### config.mk
export PLATFORM = ihp-sg13g2
export DESIGN_NAME = program_counter
export DESIGN_NICKNAME = d
export VERILOG_FILES = /design/src/rtl/program_counter.sv
export SDC_FILE = /design/constraint.sdc
export NUM_CORES = 1
export LEC_CHECK = 0
export ABC_AREA = 1
export BUFFER_PORTS_ARGS = -buffer_cell sg13g2_buf_2
export CORE_AREA = 25 25 100 103
export DETAILED_ROUTE_END_ITERATION = 10
export DIE_AREA = 0 0 125 128
export PLACE_DENSITY = 0.82
export SYNTH_ARGS = -nofsm -noshare
export SYNTH_HDL_FRONTEND = slang
export SYNTH_SLANG_ARGS = --single-unit
### constraint.sdc
create_clock -name clock -period 3.77 [get_ports clock]
set_input_delay 0.9425 -clock clock [delete_from_list [all_inputs] [get_ports clock]]
set_output_delay 0.9425 -clock clock [all_outputs]
set_load 0.02 [all_outputs]
### src/rtl/program_counter.sv
// Program counter: load/increment/hold with stall priority, updating on the falling edge of clock.
// Latency: one falling edge from load/inc to out; prev_out, wrap and misalign are registered alongside.
// Backpressure: stall freezes all state. Optional odd-target rejection under `PC_ALIGN_CHECK_EN.
module program_counter #(
  parameter int                 WIDTH        = 16,
  parameter logic [WIDTH-1:0]   RESET_VECTOR = '0,
  parameter int                 STEP         = 2
) (
  input  logic             clock,
  input  logic             reset,
  input  logic [WIDTH-1:0] in,
  input  logic             load,
  input  logic             inc,
  input  logic             stall,
  output logic [WIDTH-1:0] out,
  output logic [WIDTH-1:0] prev_out,
  output logic             wrap,
  output logic             misalign
);

  localparam logic [WIDTH:0] STEP_EXT = (WIDTH+1)'(STEP);

  logic [WIDTH-1:0] pc_q, prev_q;
  logic [WIDTH-1:0] pc_d, prev_d;
  logic             wrap_q, wrap_d;
  logic             mis_d;
  logic [WIDTH:0]   sum;

  // Extra carry bit captures overflow past 2^WIDTH-1 for the wrap pulse.
  assign sum = {1'b0, pc_q} + STEP_EXT;

  always_comb begin
    pc_d   = pc_q;
    prev_d = prev_q;
    wrap_d = 1'b0;
    mis_d  = 1'b0;
    if (!stall) begin
      if (load) begin
`ifdef PC_ALIGN_CHECK_EN
        if (in[0]) begin
          mis_d = 1'b1;
        end else begin
          pc_d   = in;
          prev_d = pc_q;
        end
`else
        pc_d   = in;
        prev_d = pc_q;
`endif
      end else if (inc) begin
        pc_d   = sum[WIDTH-1:0];
        prev_d = pc_q;
        wrap_d = sum[WIDTH];
      end
    end
  end

  always_ff @(negedge clock or negedge reset) begin
    if (!reset) begin
      pc_q   <= RESET_VECTOR;
      prev_q <= RESET_VECTOR;
      wrap_q <= 1'b0;
    end else begin
      pc_q   <= pc_d;
      prev_q <= prev_d;
      wrap_q <= wrap_d;
    end
  end

`ifdef PC_ALIGN_CHECK_EN
  logic mis_q;

  always_ff @(negedge clock or negedge reset) begin
    if (!reset) begin
      mis_q <= 1'b0;
    end else begin
      mis_q <= mis_d;
    end
  end

  assign misalign = mis_q;
`else
  // Without the alignment check nothing can raise misalign.
  logic unused_mis;
  assign unused_mis = mis_d;
  assign misalign   = 1'b0;
`endif

  assign out      = pc_q;
  assign prev_out = prev_q;
  assign wrap     = wrap_q;

endmodule

==> flow_metrics.py, run 1 <==
metrics = {
    "worst_setup_path": {
        "worstSetupStartpointType": "input port",
        "reg2reg_from": "out[1]",
        "crit_type": "in2reg",
        "worst_path_max_delay_cell": "nor2_1",
        "end_kind": "flop",
        "reg2reg_slack_ns": 2.13,
        "crit_fanout": 8,
        "crit_required_ns": 1.97,
        "crit_start": "stall",
        "critPathMaxStageDelay_ns": 0.24,
        "cp_data_arrival_time_ns": 1.80,
        "path_cells": "buf_2 > inv_1 > nand2_1 > inv_1 > nor2_1 > buf_1 > buf_1 > nand2_1 > o21ai_1",
    },
    "power": {
        "power_frac_seq_pct": 56.7,
        "swShare_pct": 27.20,
        "power_switching_w": 0.0002765,
        "power_w": 0.001017,
        "p_per_area_nw_per_um2": 265.7,
        "ir_drop_mv": 2.029,
        "p_comb_share_pct": 17.4,
        "leakage_nw": 133.6,
        "p_clk_share_pct": 25.9,
        "p_int_w": 0.0007400,
    },
    "floorplan": {
        "pin_count": 55,
        "dieArea_sq_um": 16000,
        "row_count": 20,
        "die_w_um": 125,
        "taps": 0,
        "core_area_sq_um": 5625,
        "floorplan.initialDensity_pct": 51.19,
        "dieHeight_um": 128,
    },
    "yosys": {
        "synth-seq-area-share_pct": 56.15,
        "synth_area_per_cell_sq_um": 16.09,
        "syn-num-nets": 200,
        "yosysWarnings": 1,
        "yosysUniqueCellTypes": 25,
        "muxShareOfSynthArea_pct": 2.521,
        "yosys.area_share.simple_pct": 16.83,
        "syn_inst": 179,
        "synth_compound_area_share_pct": 15.31,
        "ys_seq_elements": 33,
        "synth_comb_area_leader": "simple AND/OR/NAND/NOR gates",
        "synthXorXnorAreaFrac_pct": 1.008,
        "syn-cell-area_sq_um": 2879,
    },
    "sta": {
        "rsz0062_at_grt": "false",
        "hold_viol": 0,
        "setup-violations-final": 0,
        "max_slew_margin_pct": 88.14,
        "finalSetupTns_ns": 0,
        "finClkSkew_ns": 0.01822,
        "tightest_slew_ns": 0.2975,
        "drv_fanout": 0,
        "maxSlewViolCount": 0,
        "fin_ws_ns": 0.1679,
    },
    "routing": {
        "vias": 1543,
        "viasPerCell": 5.178,
        "drcViolationCount": 0,
        "initialDrtViolationCount": 103,
        "routed_wl_um": 6612,
        "drt_pass1_iterations": 4,
        "ant_nets": 0,
        "routedWlPerCell_um": 22.19,
    },
    "clock_network": {
        "htree_num_levels": 3,
        "clk_latency_ns": 0.23,
        "post_cts_resized": 0,
        "cts_hold_buf": 0,
        "cts_tree": "done",
        "cts_made_buffers": 9,
        "root_buffer": "buf_4",
        "postCtsSetupRepairBufs": 0,
        "clock_sinks": 33,
        "clock_path_buffers": 2,
        "clkSlewWorstSetupHoldPaths_ns": 0.03,
    },
    "cells_and_area": {
        "finalNetCount": 314,
        "regArea_sq_um": 1617,
        "n_antenna_cell": 0,
        "drive_above_1_share_pct": 24.16,
        "final_cells": 298,
        "area_delta_synth_final_pct": 32.89,
        "final_common_cell": "inv_1",
        "mostFrequentLayoutCells": "63 x inv_1, 54 x buf_2, 34 x nand2_1",
        "final.fill_count": 288,
        "utilization_pct": 68.03,
        "multiInputGateArea_sq_um": 1027,
    },
    "grt": {
        "grt_max_degree": 9,
        "overflow": 0,
        "grt_pass1_vias": 1530,
        "grt_pass1_wl_um": 10160,
        "antenna_found_initial": 0,
        "gr-usage-all-layers_pct": 5.901,
    },
    "placement": {
        "dp.cells": 250,
        "dpl.hpwl_um": 5022,
        "portBuffers": 53,
        "post-place-ws_ns": -0.03632,
        "gp_congestion": 0.5097,
    },
    "job": {
        "drv_cap": 0,
    },
    "outcome": {
        "status": "finished clean",
    },
    "worst_hold_path": {
        "hp-start": "prev_out[4]",
        "hold_path.class": "reg2reg",
    },
}
==> state kept, by name, summed over array words and instances, names as in the netlist <==
register	flops
out	16
prev_out	16
wrap	1
==> metrics by stage <==
stage	area [sq um]	hold slack (ns)
finish	3827	0.2878
global route	3827	0.3043
CTS	3827	0.2889
detailed placement	3484	0.2803
global placement	3484	0.2772
floorplan	2879	0.3288
==> logic make-up (layout without fill, tap and decap cells) <==
family	count (synthesis)	in the layout
AND/OR/NAND/NOR	58	58
AO/OA/AOI/OAI	47	47
buffers and inverters	34	153
flip-flops	33	33
multiplexers	4	4
XOR/XNOR	2	2
other	1	1
==> final timing paths <==
| path | end | depth (start not counted) |
|---|---|---|
| min in group asynchronous | prev_out[12] | 1 |
| max in group asynchronous | out[5] | 2 |
| worst min-delay path | prev_out[4] | 2 |
| worst min register to register | prev_out[4] | 2 |
| worst max-delay path | out[7] | 9 |
| worst max register to register | out[15] | 11 |
==> power groups by stage <==
stage,clock [W],combinational [W],sequential [W]
global placement,0.0000384,0.000177,0.000579
global route,0.000298,0.000196,0.000583
floorplan,0.0000384,0.0000621,0.000611
finish,0.000263,0.000177,0.000577
CTS,0.000266,0.000182,0.000578
detailed placement,0.0000384,0.000180,0.000580
==> area by class of cell <==
type	count	area share [%]
Tie cell	1	0.1897
Inverter	26	3.841
Clock inverter	40	5.690
Sequential cell	33	42.25
Clock buffer	9	3.414
Multi-Input combinational cell	111	26.84
Timing Repair Buffer	78	17.78
==> critical path: cells and delay by family <==
| kind | cells | cell delay (ns) |
|---|---|---|
| compound gates | 1 | 0.05 |
| simple gates | 3 | 0.33 |
| buf+inv | 5 | 0.48 |
==> cells in the mapped netlist <==
cell,instances,area share (%)
nor3_1,1,0.32
nand4_1,1,0.38
nand2b_1,4,1.3
tielo,1,0.25
nand3_1,6,1.9
buf_2,1,0.32
nand2_1,34,8.6
a22oi_1,6,2.3
buf_8,1,0.82
a21oi_1,11,3.5
nand2_2,2,0.76
xor2_1,1,0.50
nor2_1,5,1.3
mux2_1,4,2.5
and2_1,1,0.32
dfrbpq_1,33,56
o21ai_1,29,9.1
nor4_1,1,0.38
inv_2,3,0.76
a21o_1,1,0.44
buf_1,4,1.0
xnor2_1,1,0.50
inv_1,24,4.5
nor3_2,3,1.7
buf_4,1,0.50
==> layer usage <==
| layer | vias up | wire length [um] | part of all wire (%) | GRT usage, % |
|---|---|---|---|---|
| Metal5 | - | 0 | 0 | 0 |
| Metal2 | 659 | 3742 | 57 | 17.22 |
| Metal3 | 41 | 2576 | 39 | 7.689 |
| Metal1 | 843 | - | - | - |
| Metal4 | 0 | 293 | 4.4 | 0 |
(Power assumes the default switching activity.)
==> run 2: changes to the inputs <==
--- a/config.mk
+++ b/config.mk
@@ -7,10 +7,11 @@
 export LEC_CHECK = 0
 export ABC_AREA = 1
 export BUFFER_PORTS_ARGS = -buffer_cell sg13g2_buf_2
-export CORE_AREA = 25 25 100 103
+export CAP_MARGIN = 20
+export CORE_AREA = 25 25 102 105
 export DETAILED_ROUTE_END_ITERATION = 10
-export DIE_AREA = 0 0 125 128
-export PLACE_DENSITY = 0.82
+export DIE_AREA = 0 0 127 130
+export PLACE_DENSITY = 0.78
 export SYNTH_ARGS = -nofsm -noshare
 export SYNTH_HDL_FRONTEND = slang
 export SYNTH_SLANG_ARGS = --single-unit
==> constraint.sdc (replaced) <==
create_clock -name clock -period 4.1 [get_ports clock]
set_input_delay 1.025 -clock clock [delete_from_list [all_inputs] [get_ports clock]]
set_output_delay 1.025 -clock clock [all_outputs]
set_load 0.02 [all_outputs]
==> run 2 against run 1 <==
  * First-iteration DRC count grew 22%
  * Count of clock-buffer cells in the layout is the same
  * Total power shrank 8.5%
  * Sequential cell count is the same
  * Via count shrank 3.2%
  * Register-to-register slack gained 0.41 ns
  * Sequential power shrank 8.0%
  * Die area grew 3.2%
  * Sequential share of layout area grew 0.59 points
  * Setup slack gained 0.15 ns
==> flow_metrics.py, run 2 (synthesis results as in run 1) <==
metrics = {
    "outcome": {
        "status": "finished clean",
    },
    "routing": {
        "viasPerCell": 5.099,
        "ant_nets": 0,
        "routed_wl_um": 6636,
        "drcViolationCount": 0,
        "drt_pass1_iterations": 4,
        "vias": 1494,
        "initialDrtViolationCount": 126,
        "routedWlPerCell_um": 22.65,
    },
    "clock_network": {
        "clk_latency_ns": 0.23,
        "postCtsSetupRepairBufs": 0,
        "clock_path_buffers": 2,
        "htree_num_levels": 3,
        "root_buffer": "buf_4",
        "post_cts_resized": 0,
        "clkSlewWorstSetupHoldPaths_ns": 0.03,
        "cts_tree": "done",
        "cts_made_buffers": 9,
        "clock_sinks": 33,
        "cts_hold_buf": 0,
    },
    "sta": {
        "finalSetupTns_ns": 0,
        "holdWs_ns": 0.2854,
        "maxSlewViolCount": 0,
        "rsz0062_at_grt": "false",
        "hold_viol": 0,
        "max_slew_margin_pct": 90.87,
        "setup-violations-final": 0,
        "finClkSkew_ns": 0.009744,
        "drv_fanout": 0,
        "tightest_slew_ns": 0.2290,
    },
    "worst_setup_path": {
        "crit_top_cell": "buf_1",
        "worstSetupStartpointType": "input port",
        "crit_required_ns": 2.14,
        "worst_path_max_delay_cell": "buf_1",
        "reg2reg_from": "out[2]",
        "crit_start": "stall",
        "crit_fanout": 8,
        "critPathMaxStageDelay_ns": 0.19,
        "crit_type": "in2reg",
        "cp_data_arrival_time_ns": 1.83,
        "end_kind": "flop",
        "path_cells": "buf_2 > inv_1 > nand2_1 > inv_1 > nor2_1 > buf_1 > buf_1 > buf_1 > o21ai_1",
        "cp_num_buf_inv": 6,
        "critPathTopFamily": "buffers and inverters",
    },
    "cells_and_area": {
        "final_common_cell": "inv_1",
        "final.fill_count": 313,
        "finalNetCount": 309,
        "utilization_pct": 65.41,
        "final_cells": 293,
        "area_delta_synth_final_pct": 31.06,
        "mostFrequentLayoutCells": "63 x inv_1, 54 x buf_2, 34 x nand2_1",
        "n_antenna_cell": 0,
        "drive_above_1_share_pct": 24.23,
    },
    "grt": {
        "gr-usage-all-layers_pct": 5.658,
        "antenna_found_initial": 0,
        "grt_max_degree": 9,
        "grt_pass1_vias": 1518,
        "grt_pass1_wl_um": 10030,
        "overflow": 0,
    },
    "placement": {
        "dpl.hpwl_um": 5089,
        "dp.cells": 245,
        "portBuffers": 53,
        "gp_congestion": 0.5121,
    },
    "power": {
        "p_per_area_nw_per_um2": 246.5,
        "ir_drop_mv": 1.915,
        "leakage_nw": 142.0,
    },
    "floorplan": {
        "dieArea_sq_um": 16510,
        "core_area_sq_um": 5770,
        "taps": 0,
        "die_w_um": 127,
        "pin_count": 55,
        "dieHeight_um": 130,
        "row_count": 20,
        "floorplan.initialDensity_pct": 49.91,
    },
    "worst_hold_path": {
        "hp-start": "prev_out[10]",
        "hold_path.class": "reg2reg",
    },
    "job": {
        "drv_cap": 0,
    },
}
run 2: changes by cell type in the layout (fill, tap and decap cells not counted):
| cell | before | now |
|---|---|---|
| buf_1 | 23 | 19 |
| buf_8 | 1 | 0 |
run 2: metrics by stage:
stage	power, W	worst slack (ns)	cell area (sq um)
2_1_floorplan	0.0006543	0.1704	2879
3_3_place_gp	0.0007288	0.1494	3431
3_5_place_dp	0.0007326	0.1006	3431
4_1_cts	0.0009339	0.3179	3774
5_1_grt	0.0009838	0.1971	3774
6_report	0.0009301	0.3130	3774
run 2: final timing paths:
| path | slack (ns) | cells after the start | end |
|---|---|---|---|
| min in group asynchronous | 3.08 | 1 | prev_out[5] |
| max in group asynchronous | 0.70 | 2 | prev_out[12] |
| worst min-delay path | 0.29 | 2 | prev_out[10] |
| worst min register to register | 0.29 | 2 | prev_out[10] |
| worst max-delay path | 0.31 | 9 | prev_out[1] |
| worst max register to register | 2.54 | 11 | out[15] |
run 2: worst reg2reg max path: stages (launching register included):
cell and delay (ns):
dfrbpq_1 0.21, nand2_2 0.09, nor3_2 0.12, nand4_1 0.20
nor3_2 0.17, nand3_1 0.20, nor3_2 0.17, nand2_2 0.09
nand2_1 0.05, nand3_1 0.06, nand2_1 0.05, nand2_1 0.04
run 2: cell type report:
cell class	instances	area [sq um]	share of cell area (%)
Tie cell	1	7.258	0.1923
Sequential cell	33	1617	42.84
Multi-Input combinational cell	111	1027	27.21
Clock inverter	40	217.7	5.769
Clock buffer	9	130.6	3.462
Timing Repair Buffer	73	627.8	16.63
Inverter	26	147.0	3.894
run 2: layer usage:
layer   track usage [%]  wire length, um  up-vias
Metal4                0              150        0
Metal1                -                -      836
Metal5                0                0        -
Metal3            8.273             2703       29
Metal2            15.03             3781      629
run 2: power breakdown:
part | internal [W] | switching [W]
logic | 0.0000628 | 0.0000977
clock network | 0.000111 | 0.000128
registers | 0.000505 | 0.0000256
total | 0.000678 | 0.000252
==> run 3: changes to the inputs <==
==> config.mk (replaced) <==
export PLATFORM = ihp-sg13g2
export DESIGN_NAME = program_counter
export DESIGN_NICKNAME = d
export VERILOG_FILES = /design/src/rtl/program_counter.sv
export SDC_FILE = /design/constraint.sdc
export NUM_CORES = 1
export LEC_CHECK = 0
export BUFFER_PORTS_ARGS = -buffer_cell sg13g2_buf_2
export CAP_MARGIN = 20
export CORE_AREA = 25 25 104 107
export DETAILED_ROUTE_END_ITERATION = 10
export DIE_AREA = 0 0 129 132
export PLACE_DENSITY = 0.79
export SLEW_MARGIN = 10
export SYNTH_ARGS = -nofsm -noshare
export SYNTH_HDL_FRONTEND = slang
export SYNTH_SLANG_ARGS = --single-unit
==> run 3 against run 2 <==
  * Area after synthesis up 9.0%
  * Non-clock buffer count up 4
  * Total power down 1.1%
  * First-iteration DRC count down 18%
  * Clock skew up 0.00051 ns
  * Final cell count up 2.4%
  * Wire length up 6.8%
  * Utilization down 0.52 points
  * Highest routed layer unchanged
==> flow_metrics.py, run 3 <==
metrics = {
    "sta": {
        "holdWs_ns": 0.2819,
        "hold_viol": 0,
        "max_slew_margin_pct": 89.43,
        "setup-violations-final": 0,
        "maxSlewViolCount": 0,
        "finClkSkew_ns": 0.01025,
        "drv_fanout": 0,
        "finalSetupTns_ns": 0,
        "tightest_slew_ns": 0.2651,
        "rsz0062_at_grt": "false",
    },
    "yosys": {
        "syn-cell-area_sq_um": 3139,
        "synth_area_leaders": "dfrbpq_1 52%, o21ai_1 6.1%, mux2_1 5.2%",
        "ys_seq_elements": 33,
        "syn_inst": 187,
        "syn-num-nets": 208,
        "synth_area_per_cell_sq_um": 16.79,
        "yosysWarnings": 1,
        "netlist_top_cells_count": "33 x dfrbpq_1, 21 x o21ai_1, 17 x inv_1",
        "yosys.area.top_type": "dfrbpq_1",
        "yosysUniqueCellTypes": 29,
        "synth.most_common_cell": "dfrbpq_1",
        "synth_top_area_share_pct": 51.51,
        "synth-seq-area-share_pct": 51.51,
        "ys.flop_type": "dfrbpq_1",
    },
    "grt": {
        "antenna_found_initial": 0,
        "overflow": 0,
        "grt_pass1_vias": 1636,
        "grt_max_degree": 9,
        "gr-usage-all-layers_pct": 5.813,
        "grt_pass1_wl_um": 10690,
    },
    "worst_hold_path": {
        "hold_path.class": "reg2reg",
    },
    "clock_network": {
        "clock_path_buffers": 2,
        "postCtsSetupRepairBufs": 0,
        "htree_num_levels": 3,
        "root_buffer": "buf_4",
        "clock_sinks": 33,
        "clk_latency_ns": 0.22,
        "post_cts_resized": 0,
        "clkSlewWorstSetupHoldPaths_ns": 0.03,
        "cts_made_buffers": 9,
        "cts_tree": "done",
        "cts_hold_buf": 0,
    },
    "cells_and_area": {
        "final.fill_count": 341,
        "final_common_cell": "inv_1",
        "n_antenna_cell": 0,
        "drive_above_1_share_pct": 23.33,
        "mostFrequentLayoutCells": "56 x inv_1, 53 x buf_2, 33 x dfrbpq_1",
        "finalNetCount": 316,
        "final_cells": 300,
        "area_delta_synth_final_pct": 28.38,
    },
    "worst_setup_path": {
        "crit_fanout": 8,
        "cp_data_arrival_time_ns": 1.81,
        "crit_required_ns": 2.13,
        "crit_type": "in2reg",
        "worstSetupStartpointType": "input port",
        "end_kind": "flop",
    },
    "power": {
        "power_w": 0.0009197,
        "leakage_nw": 154.4,
        "p_per_area_nw_per_um2": 228.2,
        "ir_drop_mv": 2.483,
    },
    "floorplan": {
        "pin_count": 55,
        "die_w_um": 129,
        "taps": 0,
        "dieArea_sq_um": 17030,
        "row_count": 21,
        "dieHeight_um": 132,
        "floorplan.initialDensity_pct": 50.54,
        "core_area_sq_um": 6211,
    },
    "job": {
        "drv_cap": 0,
    },
    "placement": {
        "dp.cells": 252,
        "portBuffers": 53,
        "gp_congestion": 0.4903,
        "dpl.hpwl_um": 5510,
    },
    "routing": {
        "routedWlPerCell_um": 23.61,
        "drcViolationCount": 0,
        "viasPerCell": 5.423,
        "ant_nets": 0,
        "vias": 1627,
        "initialDrtViolationCount": 103,
        "routed_wl_um": 7084,
        "drt_pass1_iterations": 4,
    },
    "outcome": {
        "status": "finished clean",
    },
}
run 3: cell types whose count changed in the layout (fill, tap and decap cells not counted), sizes merged, moves of 3 or more:
cell,change
a21o,+4
nor4,+7
mux2,+6
and3,+3
o21ai,-8
inv,-10
nor3,+5
nor2,+5
nand2b,+3
buf,+4
nand2,-21
run 3: per-layer routing:
metal / global-route usage [%] / routed length [um] / vias to the layer above
Metal5: 0 / 0 / -
Metal4: 0 / 203 / 0
Metal3: 8.875 / 3060 / 37
Metal2: 14.97 / 3820 / 690
Metal1: - / - / 900
run 3: final timing paths:
| kind | slack, ns | from | cells past startpoint | endpoint |
|---|---|---|---|---|
| min | 0.28 | prev_out[10] | 2 | prev_out[10] |
| max reg2reg | 2.69 | out[1] | 6 | out[15] |
| max | 0.32 | stall | 7 | out[10] |
| min reg2reg | 0.28 | prev_out[10] | 2 | prev_out[10] |
| min in group asynchronous | 3.08 | reset | 1 | prev_out[12] |
| max in group asynchronous | 0.74 | reset | 2 | prev_out[1] |
run 3: cell type report:
class / count / area, sq um / share of cell area, %
flip-flops and latches: 33 / 1617 / 40.12
clock inverters: 40 / 217.7 / 5.403
inverters: 16 / 87.09 / 2.161
tie cells: 1 / 7.258 / 0.1801
repair buffers: 77 / 655.0 / 16.25
clock buffers: 9 / 130.6 / 3.242
multi-input cells: 124 / 1315 / 32.64
run 3: worst max-delay path: stages:
cell and delay [ns]:
buf_2 0.10, inv_1 0.10, o21ai_1 0.09, buf_1 0.10
buf_1 0.14, nor4_1 0.19, a221oi_1 0.07
run 3: kinds of logic after synthesis:
logic type	Yosys count	share of synthesized area [%]
compound gates	44	14.04
buf+inv	29	6.359
mux	10	5.839
other cells	1	0.2312
flops	33	51.51
simple gates	70	22.02
run 3: through the flow:
| step | utilization [%] | cell area (sq um) | setup slack [ns] |
|---|---|---|---|
| floorplan | - | 3139 | 0.3577 |
| global placement | 59.36 | 3687 | 0.1708 |
| detailed placement | 59.36 | 3687 | 0.1143 |
| CTS | 64.88 | 4030 | 0.3432 |
| global route | 64.88 | 4030 | 0.2655 |
| finish | 64.88 | 4030 | 0.3228 |
run 3: power by group:
group          internal [W]  switching (W)  total (W)
registers          0.000497      0.0000267   0.000524
logic             0.0000665      0.0000933   0.000160
clock network      0.000111       0.000125   0.000236
total              0.000674       0.000245   0.000920
